`src/rtl/pc_unit_pkg.sv`:
```
// Shared definitions for the program-counter stage. The control unit uses the
// same pc_op encodings.
package pc_unit_pkg;

  typedef enum logic [1:0] {
    PC_CLR  = 2'b00,
    PC_BR   = 2'b01,
    PC_INC  = 2'b10,
    PC_HOLD = 2'b11
  } pc_op_e;

  localparam int PC_W_DEF      = 8;
  localparam int RESET_VEC_DEF = 0;

endpackage

```
`src/rtl/pc_ras.sv`:
```
// Return-address stack: a circular LIFO. When it is full, a push overwrites
// the oldest entry. The flags are sticky and registered.
module pc_ras
  import pc_unit_pkg::*;
#(
  parameter int W     = PC_W_DEF,
  parameter int DEPTH = 4
) (
  input  logic         clk,
  input  logic         reset,
  input  logic         clear,
  input  logic         push,
  input  logic         pop,
  input  logic [W-1:0] din,
  output logic [W-1:0] top,
  output logic         full,
  output logic         empty,
  output logic         ovf,
  output logic         unf
);

  localparam int PTR_W = $clog2(DEPTH);
  localparam int CNT_W = PTR_W + 1;
  localparam logic [PTR_W-1:0] PTR_ONE = PTR_W'(1);
  localparam logic [CNT_W-1:0] CNT_ONE = CNT_W'(1);
  localparam logic [CNT_W-1:0] CNT_MAX = CNT_W'(DEPTH);

  logic [W-1:0]     mem [DEPTH];
  logic [PTR_W-1:0] tp, tp_nxt, wr_idx;
  logic [CNT_W-1:0] cnt, cnt_nxt;
  logic             wr_en, ovf_nxt, unf_nxt;

  assign top = mem[tp];

  always_comb begin
    cnt_nxt = cnt;
    tp_nxt  = tp;
    wr_en   = 1'b0;
    wr_idx  = tp + PTR_ONE;
    ovf_nxt = ovf;
    unf_nxt = unf;
    if (clear) begin
      cnt_nxt = '0;
      ovf_nxt = 1'b0;
      unf_nxt = 1'b0;
    end else if (push && pop && (cnt != '0)) begin
      // A call and a return in the same cycle replace the top in place.
      wr_en  = 1'b1;
      wr_idx = tp;
    end else begin
      if (pop) begin
        if (cnt == '0) begin
          unf_nxt = 1'b1;
        end else begin
          cnt_nxt = cnt - CNT_ONE;
          tp_nxt  = tp - PTR_ONE;
        end
      end
      if (push) begin
        wr_en  = 1'b1;
        tp_nxt = tp + PTR_ONE;
        if (cnt == CNT_MAX) ovf_nxt = 1'b1;
        else                cnt_nxt = cnt + CNT_ONE;
      end
    end
  end

  always_ff @(posedge clk or negedge reset) begin
    if (!reset) begin
      tp    <= '0;
      cnt   <= '0;
      full  <= 1'b0;
      empty <= 1'b1;
      ovf   <= 1'b0;
      unf   <= 1'b0;
      for (int i = 0; i < DEPTH; i++) mem[i] <= '0;
    end else begin
      tp    <= tp_nxt;
      cnt   <= cnt_nxt;
      full  <= (cnt_nxt == CNT_MAX);
      empty <= (cnt_nxt == '0);
      ovf   <= ovf_nxt;
      unf   <= unf_nxt;
      if (wr_en) mem[wr_idx] <= din;
    end
  end

endmodule

```
`src/rtl/pc_unit.sv`:
```
// Program-counter stage: the PC register, the branch target mux, and the
// return-address stack for call and return.
module pc_unit
  import pc_unit_pkg::*;
#(
  parameter int          PC_W      = PC_W_DEF,
  parameter int          IMM_W     = 8,
  parameter int          RAS_DEPTH = 4,
  parameter logic [PC_W-1:0] RESET_VEC = PC_W'(RESET_VEC_DEF)
) (
  input  logic              clk,
  input  logic              reset,
  input  logic [1:0]        pc_op,
  input  logic              flag,
  input  logic [IMM_W-1:0]  imm,
  input  logic [PC_W-1:0]   reg_target,
  input  logic              push_en,
  input  logic              pop_en,
  output logic [PC_W-1:0]   pc,
  output logic              ras_empty,
  output logic              ras_full,
  output logic              ras_ovf,
  output logic              ras_unf
);

  logic [PC_W-1:0] pc_inc, imm_ext, ras_top, br_target;
  logic            is_br, is_clr;

  assign is_br   = (pc_op == PC_BR);
  assign is_clr  = (pc_op == PC_CLR);
  assign pc_inc  = pc + PC_W'(1);
  assign imm_ext = PC_W'($signed(imm));

  // Branch base is the branch instruction's own PC.
  assign br_target = flag ? reg_target : pc + imm_ext;

  pc_ras #(.W(PC_W), .DEPTH(RAS_DEPTH)) u_ras (
    .clk   (clk),
    .reset (reset),
    .clear (is_clr),
    .push  (is_br && push_en),
    .pop   (is_br && pop_en),
    .din   (pc_inc),
    .top   (ras_top),
    .full  (ras_full),
    .empty (ras_empty),
    .ovf   (ras_ovf),
    .unf   (ras_unf)
  );

  always_ff @(posedge clk or negedge reset) begin
    if (!reset) begin
      pc <= RESET_VEC;
    end else begin
      case (pc_op_e'(pc_op))
        PC_CLR:  pc <= RESET_VEC;
        PC_INC:  pc <= pc_inc;
        PC_HOLD: pc <= pc;
        PC_BR: begin
          if (pop_en) begin
            if (!ras_empty) pc <= ras_top;
          end else begin
            pc <= br_target;
          end
        end
        default: pc <= pc;
      endcase
    end
  end

endmodule

```
`config.mk`:
```
export PLATFORM = ihp-sg13g2
export DESIGN_NAME = pc_unit
export DESIGN_NICKNAME = d
export VERILOG_FILES = /design/src/rtl/pc_unit_pkg.sv /design/src/rtl/pc_ras.sv /design/src/rtl/pc_unit.sv
export SDC_FILE = /design/constraint.sdc
export NUM_CORES = 1
export LEC_CHECK = 0
export ABC_AREA = 1
export BUFFER_PORTS_ARGS = -buffer_cell sg13g2_buf_2
export CORE_MARGIN = 25
export CORE_UTILIZATION = 50
export CTS_CLUSTER_SIZE = 5
export DETAILED_ROUTE_END_ITERATION = 7
export GPL_TIMING_DRIVEN = 0
export PLACE_DENSITY = 0.71
export SETUP_SLACK_MARGIN = 0.02
export SYNTH_ARGS = -nofsm -noshare
export SYNTH_HDL_FRONTEND = slang
export SYNTH_SLANG_ARGS = --single-unit
```
`constraint.sdc`:
```
create_clock -name clk -period 2.6 [get_ports clk]
set_input_delay 0.52 -clock clk [delete_from_list [all_inputs] [get_ports clk]]
set_output_delay 0.52 -clock clk [all_outputs]
set_load 0.03 [all_outputs]
```
==> run_results.csv, run 1 <==
group,metric,value,unit
yosys,ys_ff_latch,49,
global_route,grt_pass1_wl,16600,um
cts,max-clock-path-buffers,2,
floorplanning,taps,0,
cts,cts.clk_slew.worst_paths,50,ps
yosys,synth_fp_nets,370,
floorplanning,ios,35,
floorplanning,core_region_area,0.00991,mm^2
sta,fin_setup_tns,0,ps
critical_path,critPathCaptureType,"flop",
global_route,grt_pass1_vias,2642,
sta,fin_crit_sh,78.1,%
cts,cts-resized-gates,0,
sta,hold_viol_final,0,
yosys,synth_top_cell_by_area,"dfrbpq_1",
finish,antenna_cells,0,
sta,worst_slew_pin_slew,270,ps
floorplanning,dieHeight,151,um
cts,cts_tree,"built",
sta,drv_fanout,0,
finish,nets,436,
cts,cts_buffers,9,
cts,cts.sinks,49,
yosys,syn_area,0.00513,mm^2
route,first_pass_iters,4,
yosys,syn-instance-count,347,
finish,drive_gt1_share,14.6,%
sta,slew_violations,0,
critical_path,crit_arrival,2140,ps
sta,fin_worst_skew,5.31,ps
floorplanning,initial_core_util,51.8,%
critical_path,start_kind,"input pin",
yosys,synth_cell_types,26,
placement,routabilityCongestion,0.482,
placement,place_hpwl,8350,um
job,cap_violations,0,
yosys,yosysWarnings,1,
floorplanning,dieArea,0.0229,mm^2
global_route,grt_usage,6.29,%
run_status,status,"complete, no violations",
sta,fin_crit,2030,ps
cts,clock_latency,240,ps
cts,ctsRootBufferMaster,"buf_4",
cts,cts_setup_buffers,0,
power_and_ir_drop,power_density,459,mW/mm^2
sta,slew_headroom,89.2,%
sta,clock.fmax,0.492,GHz
yosys,ys.flop_type,"dfrbpq_1",
critical_path,cp_max_fo,8,
cts,ctsHoldBuffers,0,
yosys,synthTopCellsByCount,"49 x dfrbpq_1, 48 x a21oi_1, 43 x nand2_1",
yosys,yosysMostFrequentCell,"dfrbpq_1",
power_and_ir_drop,p_leak,290,nW
route,vias,2478,
route,ant_nets,0,
yosys,avgSynthCellArea,14.8,um^2
yosys,synth_area_leaders,"dfrbpq_1 47%, a21oi_1 8.5%, o21ai_1 6.5%",
cts,htree_levels,3,
floorplanning,die_x,151,um
critical_path,crit_type,"input pin to flop",
floorplanning,rows,26,
critical_path,crit_required,2710,ps
worst_hold_path,hold_depth,2,
yosys,ys_seq_area_share,46.8,%
global_route,grt_max_degree,9,
route,avgViaCountPerCell,5.93,
route,wl_per_cell,24.8,um
route,drt-total-wl,10400,um
worst_hold_path,hold_path.class,"flop to flop",
power_and_ir_drop,p_total,2.64,mW
global_route,antenna_found_initial,0,
placement,io_buffers,32,
sta,rsz0062_at_grt,"no",
sta,finalSetupViolations,0,
power_and_ir_drop,max-vdd-ir-drop,0.00629,V
global_route,overflow,0,
yosys,synth_top_area_share,46.8,%
route,route.detailed.drc,0,
route,drtIter0Drc,216,
critical_path,ff2ff_path_depth,9,
finish,area_delta_synth_final,12.2,%
[path summary, 6_finish.rpt]
path / startpoint / to / slack, ps
worst max-delay path: pop_en / u_ras.mem[7] / 570
worst min-delay path: u_ras.mem[6] / u_ras.mem[6] / 290
worst max register to register: u_ras.tp[1] / u_ras.mem[17] / 900
worst min register to register: u_ras.mem[6] / u_ras.mem[6] / 290
max in group asynchronous: reset / u_ras.mem[5] / 1450
min in group asynchronous: reset / u_ras.mem[6] / 620
[power by group]
part / total [mW] / internal (mW) / switching [mW]
combinational: 0.843 / 0.333 / 0.511
clock: 0.305 / 0.136 / 0.169
sequential: 1.50 / 1.40 / 0.0963
[kinds of logic (layout without fill, tap and decap cells)]
| logic type | count (synthesis) | count (layout) | share of synthesized area (%) |
|---|---|---|---|
| XOR/XNOR | 18 | 18 | 5.09 |
| AO/OA/AOI/OAI | 95 | 95 | 17.3 |
| multiplexers | 12 | 12 | 4.25 |
| buffers and inverters | 57 | 128 | 8.21 |
| flip-flops | 49 | 49 | 46.8 |
| AND/OR/NAND/NOR | 116 | 116 | 18.3 |
[final cells by class]
| cell class | count | area (um^2) |
|---|---|---|
| Multi-Input combinational cell | 241 | 2310 |
| Clock buffer | 9 | 131 |
| Clock inverter | 7 | 38.1 |
| Inverter | 43 | 245 |
| Buffer | 14 | 176 |
| Sequential cell | 49 | 2400 |
| Fill cell | 543 | 4150 |
| Timing Repair Buffer | 55 | 457 |
[routing by layer]
metal	wire [um]	global-route usage [%]
Metal5	17	0
Metal4	269	0.175
Metal3	4530	10.4
Metal2	5560	15.2
[state kept, by name, summed over array words and instances (netlist names)]
register / count
u_ras.empty: 1
pc: 8
u_ras.ovf: 1
u_ras.mem: 32
u_ras.full: 1
u_ras.cnt: 3
u_ras.unf: 1
u_ras.tp: 2
[worst max-delay path, stage by stage]
cell	delay [ps]
buf_8	50
buf_1	190
inv_2	90
buf_1	190
nor2_1	140
nand2_2	120
xnor2_1	110
and2_1	140
nand2_2	130
buf_2	130
buf_1	180
nor2_1	90
a21oi_1	50
[per-stage QoR]
step	hold slack (ps)	util (%)	cells	area, um^2	setup slack, ps
after detailed placement	283	56.4	402	5590	347
after global placement	278	54.7	379	5420	677
after CTS	299	58.1	418	5760	588
after global routing	312	58.1	418	5760	414
final	295	58.1	418	5760	569
after floorplan	266	-	347	5130	1030
[cell usage in the layout (no fill, tap or decap), types with 10 or more instances in the layout]
| cell | Yosys | layout |
|---|---|---|
| dfrbpq_1 | 49 | 49 |
| a21oi_1 | 48 | 48 |
| inv_1 | 39 | 46 |
| nand2_1 | 43 | 43 |
| o21ai_1 | 37 | 37 |
| buf_2 | 2 | 34 |
| nor2_1 | 31 | 31 |
| buf_1 | 6 | 29 |
| nand3_1 | 17 | 17 |
| buf_4 | 3 | 12 |
| mux2_1 | 12 | 12 |
| xnor2_1 | 10 | 10 |
(Power assumes the default switching activity.)
==> run 2: changes to the inputs <==
- PLACE_DENSITY: 0.71 -> 0.74
- clock period: 2.6 -> 1.8 ns (I/O delays scaled with it)
==> run_results.csv, run 2 (same netlist as run 1, synthesis figures left out) <==
group,metric,value,unit
run_status,status,"complete, no violations",
cts,htree_levels,3,
worst_hold_path,hold_start,"u_ras.mem[22]",
finish,top_regs,"u_ras.mem (32), pc (8), u_ras.cnt (3)",
critical_path,r2r_slack,190,ps
sta,slew_violations,0,
route,route.detailed.drc,0,
global_route,antenna_found_initial,0,
global_route,grt_pass1_vias,2536,
cts,cts_tree,"built",
finish,final_cell_mix,"49 x dfrbpq_1, 48 x a21oi_1, 46 x inv_1",
critical_path,reg2reg_from,"u_ras.tp[1]",
job,cap_violations,0,
cts,ctsRootBufferMaster,"buf_4",
sta,hold_viol_final,0,
sta,worst_slew_pin_slew,286,ps
finish,nets,441,
power_and_ir_drop,p_leak,285,nW
cts,cts.clk_slew.worst_paths,50,ps
global_route,grt_max_degree,9,
cts,ctsHoldBuffers,0,
global_route,grt_pass1_wl,16700,um
sta,clock.fmax,0.607,GHz
finish,final_common_cell,"dfrbpq_1",
finish,utilization,58.6,%
placement,routabilityCongestion,0.482,
critical_path,slowest_stage,"buf_1",
critical_path,ff2ff_path_depth,9,
cts,cts.sinks,49,
critical_path,crit_required,1910,ps
cts,max-clock-path-buffers,2,
route,vias,2567,
placement,place_ws,-286,ps
sta,rsz0062_at_grt,"no",
sta,drv_fanout,0,
finish,largest_register_ffs,32,
finish,drive_gt1_share,15.8,%
critical_path,critPathMaxStageDelay,210,ps
worst_hold_path,hold_depth,2,
floorplanning,initial_core_util,51.8,%
critical_path,crit_type,"input pin to flop",
critical_path,critPathCaptureType,"flop",
floorplanning,dieHeight,151,um
critical_path,rr_endpoint,"u_ras.mem[16]",
critical_path,crit_arrival,1760,ps
route,ant_nets,0,
floorplanning,core_region_area,0.00991,mm^2
cts,cts_buffers,9,
power_and_ir_drop,max-vdd-ir-drop,0.00563,V
critical_path,cp_max_fo,8,
floorplanning,rows,26,
finish,nFillCells,549,
sta,finalSetupViolations,0,
floorplanning,taps,0,
finish,top_register,"u_ras.mem",
route,avgViaCountPerCell,6.07,
route,drt-total-wl,10600,um
sta,fin_crit,1650,ps
floorplanning,dieArea,0.0229,mm^2
route,wl_per_cell,24.9,um
cts,clock_latency,240,ps
finish,area_delta_synth_final,13.2,%
finish,antenna_cells,0,
worst_hold_path,hold_path.class,"flop to flop",
power_and_ir_drop,p_total,3.82,mW
global_route,grt_usage,6.33,%
critical_path,crit_chain,"buf_2, buf_8, buf_1, inv_1, nor3_2, o21ai_1, a21oi_1, a22oi_1, nor2_1, or2_1, nand2b_1",
floorplanning,ios,35,
sta,fin_worst_skew,7.98,ps
global_route,overflow,0,
placement,place_hpwl,8300,um
route,drtIter0Drc,165,
worst_hold_path,min_to,"u_ras.mem[22]",
power_and_ir_drop,power_density,658,mW/mm^2
floorplanning,die_x,151,um
sta,fin_crit_sh,91.5,%
sta,fin_ws,152,ps
sta,slew_headroom,88.6,%
route,first_pass_iters,4,
critical_path,start_kind,"input pin",
placement,io_buffers,32,
==> run 2: where the power goes <==
part	switching, mW	total (mW)	internal (mW)
Combinational	0.737	1.22	0.484
Sequential	0.137	2.16	2.02
Clock	0.248	0.444	0.196
==> run 2: cell type report <==
cell class	count	area (um^2)	share of cell area, %
Inverter	43	245	4.22
Buffer	14	176	3.03
Sequential cell	49	2400	41.3
Multi-Input combinational cell	241	2320	39.9
Clock inverter	7	38.1	0.656
Clock buffer	9	131	2.25
Timing Repair Buffer	60	503	8.65
==> run 2: repair_timing <==
item | in CTS | in global routing
setup buffers | 0 | 5
resized for setup | 1 | 5
endpoints found under the setup margin | 15 | 23
==> run 2: worst max path at each step <==
stage | startpoint | end | cells after the start | slack, ps
2_1_floorplan | imm[1] | pc[6] | 15 | 390
3_3_place_gp | pc_op[1] | u_ras.mem[16] | 10 | 60
3_5_place_dp | pop_en | u_ras.mem[16] | 12 | -290
4_1_cts | pop_en | u_ras.mem[16] | 12 | 20
5_1_grt | pop_en | u_ras.mem[6] | 13 | 40
6_report | pc_op[0] | u_ras.empty | 11 | 150
==> run 2: routing by layer <==
metal	GRT usage, %	vias to the layer above	wire, um
Metal1	-	1332	-
Metal2	15.7	1170	5440
Metal3	10.2	65	4720
Metal4	0	0	402
Metal5	0	-	0
==> run 2: per-stage QoR <==
stage | hold slack, ps | cell area, um^2 | TNS [ps] | std cells
5_1_grt | 308 | 5810 | 0 | 423
3_5_place_dp | 282 | 5590 | -5770 | 402
2_1_floorplan | 266 | 5130 | 0 | 347
4_1_cts | 297 | 5760 | 0 | 418
3_3_place_gp | 277 | 5420 | 0 | 379
6_report | 295 | 5810 | 0 | 423
==> run 2: critical path, delay by kind of cell <==
| family | cells | cell delay (ps) |
|---|---|---|
| buffers and inverters | 4 | 540 |
| AND/OR/NAND/NOR | 4 | 440 |
| AO/OA/AOI/OAI | 3 | 410 |
==> run 3: changes to the inputs <==
- CELL_PAD_IN_SITES_DETAIL_PLACEMENT: not set -> 2
- CELL_PAD_IN_SITES_GLOBAL_PLACEMENT: not set -> 2
- CORE_UTILIZATION: 50 -> 34
- PLACE_DENSITY: 0.74 -> not set
- PLACE_DENSITY_LB_ADDON: not set -> 0.1
==> run_results.csv, run 3 (same netlist as run 1, synthesis figures left out) <==
group,metric,value,unit
placement,routabilityCongestion,0.460,
finish,postLayoutCellArea,0.00582,mm^2
route,route.detailed.drc,0,
cts,cts_tree,"built",
global_route,grt_pass1_wl,20000,um
route,drtIter0Drc,105,
floorplanning,core_region_area,0.0147,mm^2
critical_path,crit_arrival,1770,ps
floorplanning,die_x,173,um
finish,antenna_cells,0,
finish,nets,441,
finish,largest_register_ffs,32,
finish,utilization,39.5,%
placement,io_buffers,32,
route,vias,2547,
sta,hold_viol_final,0,
global_route,grt_max_degree,9,
global_route,grt_pass1_vias,2807,
run_status,status,"complete, no violations",
floorplanning,taps,0,
worst_hold_path,hold_path.class,"flop to flop",
sta,clock.fmax,0.605,GHz
sta,slew_headroom,87.3,%
placement,placed_area,0.00558,mm^2
finish,multi_input_area,0.00232,mm^2
critical_path,cp_max_fo,8,
power_and_ir_drop,max-vdd-ir-drop,0.0147,V
sta,rsz0062_at_grt,"no",
sta,finalSetupViolations,0,
floorplanning,rows,32,
power_and_ir_drop,power_density,669,mW/mm^2
sta,fin_worst_skew,5.56,ps
critical_path,cp_common_cell,"buf_2",
critical_path,crit_type,"input pin to flop",
finish,final_common_cell,"dfrbpq_1",
route,drt-total-wl,12800,um
route,first_pass_iters,4,
critical_path,crit_chain,"buf_8, buf_2, inv_2, buf_4, nor2_1, nand2_2, xnor2_1, and2_1, nand2_2, buf_2, buf_2, nor2_1, a21oi_1",
critical_path,start_kind,"input pin",
floorplanning,dieArea,0.0299,mm^2
floorplanning,initial_core_util,34.8,%
sta,finalHoldWorstSlack,297,ps
finish,top_regs,"u_ras.mem (32), pc (8), u_ras.cnt (3)",
finish,area_delta_synth_final,13.5,%
cts,cts.sinks,49,
finish,final_cell_mix,"49 x dfrbpq_1, 47 x a21oi_1, 46 x inv_1",
sta,fin_crit,1650,ps
route,wl_per_cell,30.3,um
floorplanning,dieHeight,173,um
cts,max-clock-path-buffers,2,
sta,slew_violations,0,
job,cap_violations,0,
sta,drv_fanout,0,
placement,place_hpwl,10100,um
critical_path,critPathCaptureType,"flop",
cts,ctsRootBufferMaster,"buf_4",
route,avgViaCountPerCell,6.02,
finish,top_register,"u_ras.mem",
global_route,antenna_found_initial,0,
finish,drive_gt1_share,16.8,%
sta,fin_crit_sh,91.8,%
global_route,grt_usage,5.82,%
cts,clock_latency,240,ps
sta,worst_slew_pin_slew,319,ps
critical_path,slowest_stage,"and2_1",
cts,htree_levels,3,
cts,cts_buffers,9,
critical_path,path_buf_inv,6,
global_route,overflow,0,
finish,nFillCells,1048,
power_and_ir_drop,p_leak,566,nW
floorplanning,ios,35,
route,ant_nets,0,
critical_path,critPathMaxStageDelay,150,ps
finish,seqCellArea,0.00240,mm^2
cts,cts.clk_slew.worst_paths,50,ps
critical_path,cpLargestDelayFamily,"buffers and inverters",
critical_path,crit_required,1920,ps
run 3: worst reg2reg max path: stages (launching register included):
cell      delay [ps]
dfrbpq_1         220
nor2_1            90
inv_1             80
nor2_1           160
nor2_1           100
nand2_2           70
xnor2_1          100
and2_1           150
nand2_2          120
buf_2            130
buf_2            140
nor2_1            80
a21oi_1           50
run 3: layout make-up:
class | count | share of cell area [%]
clock buffer | 9 | 2.24
sequential | 49 | 41.2
buffer | 14 | 3.02
inverter | 43 | 4.21
timing repair buffer | 60 | 8.82
multi-input combinational | 241 | 39.8
clock inverter | 7 | 0.654
run 3: per-stage QoR:
| stage | std cells | setup WS, ps | total power, mW | TNS (ps) |
|---|---|---|---|---|
| global route | 423 | 24.7 | 4.15 | 0 |
| detailed placement | 401 | -460 | 3.45 | -12150 |
| CTS | 417 | 34.3 | 3.92 | 0 |
| finish | 423 | 147 | 3.90 | 0 |
| global placement | 379 | -2.29 | 3.37 | -2.29 |
| floorplan | 347 | 389 | 3.02 | 0 |
run 3: final timing paths:
kind	depth (start not counted)	start	slack [ps]	end
setup / recovery	13	pop_en	150	u_ras.mem[7]
hold reg to reg	2	u_ras.mem[16]	300	u_ras.mem[16]
max in group asynchronous	3	reset	910	u_ras.mem[14]
hold / removal	2	u_ras.mem[16]	300	u_ras.mem[16]
min in group asynchronous	2	reset	580	u_ras.mem[6]
setup reg to reg	12	u_ras.cnt[0]	200	u_ras.mem[7]
run 3: what timing repair did:
| action | 4_1_cts | 5_1_grt |
|---|---|---|
| gates resized for setup | 7 | 4 |
| setup endpoints to repair | 26 | 25 |
| setup buffers | 0 | 6 |
| cloned | 0 | 0 |
| hold buffers | 0 | 0 |
run 3: where the power goes:
part           internal (mW)  switching, mW  total (mW)
registers               2.02          0.139        2.16
clock network          0.196          0.269       0.465
logic                  0.490          0.783        1.27
total                   2.71           1.19        3.90
run 3: per-layer routing:
metal	vias up	global-route usage, %	part of all wire [%]	routed length [um]
Metal1	1330	-	-	-
Metal2	1197	14.7	56	7120
Metal3	20	9.22	43	5550
Metal4	0	0	1.1	141
Metal5	-	0	0	0
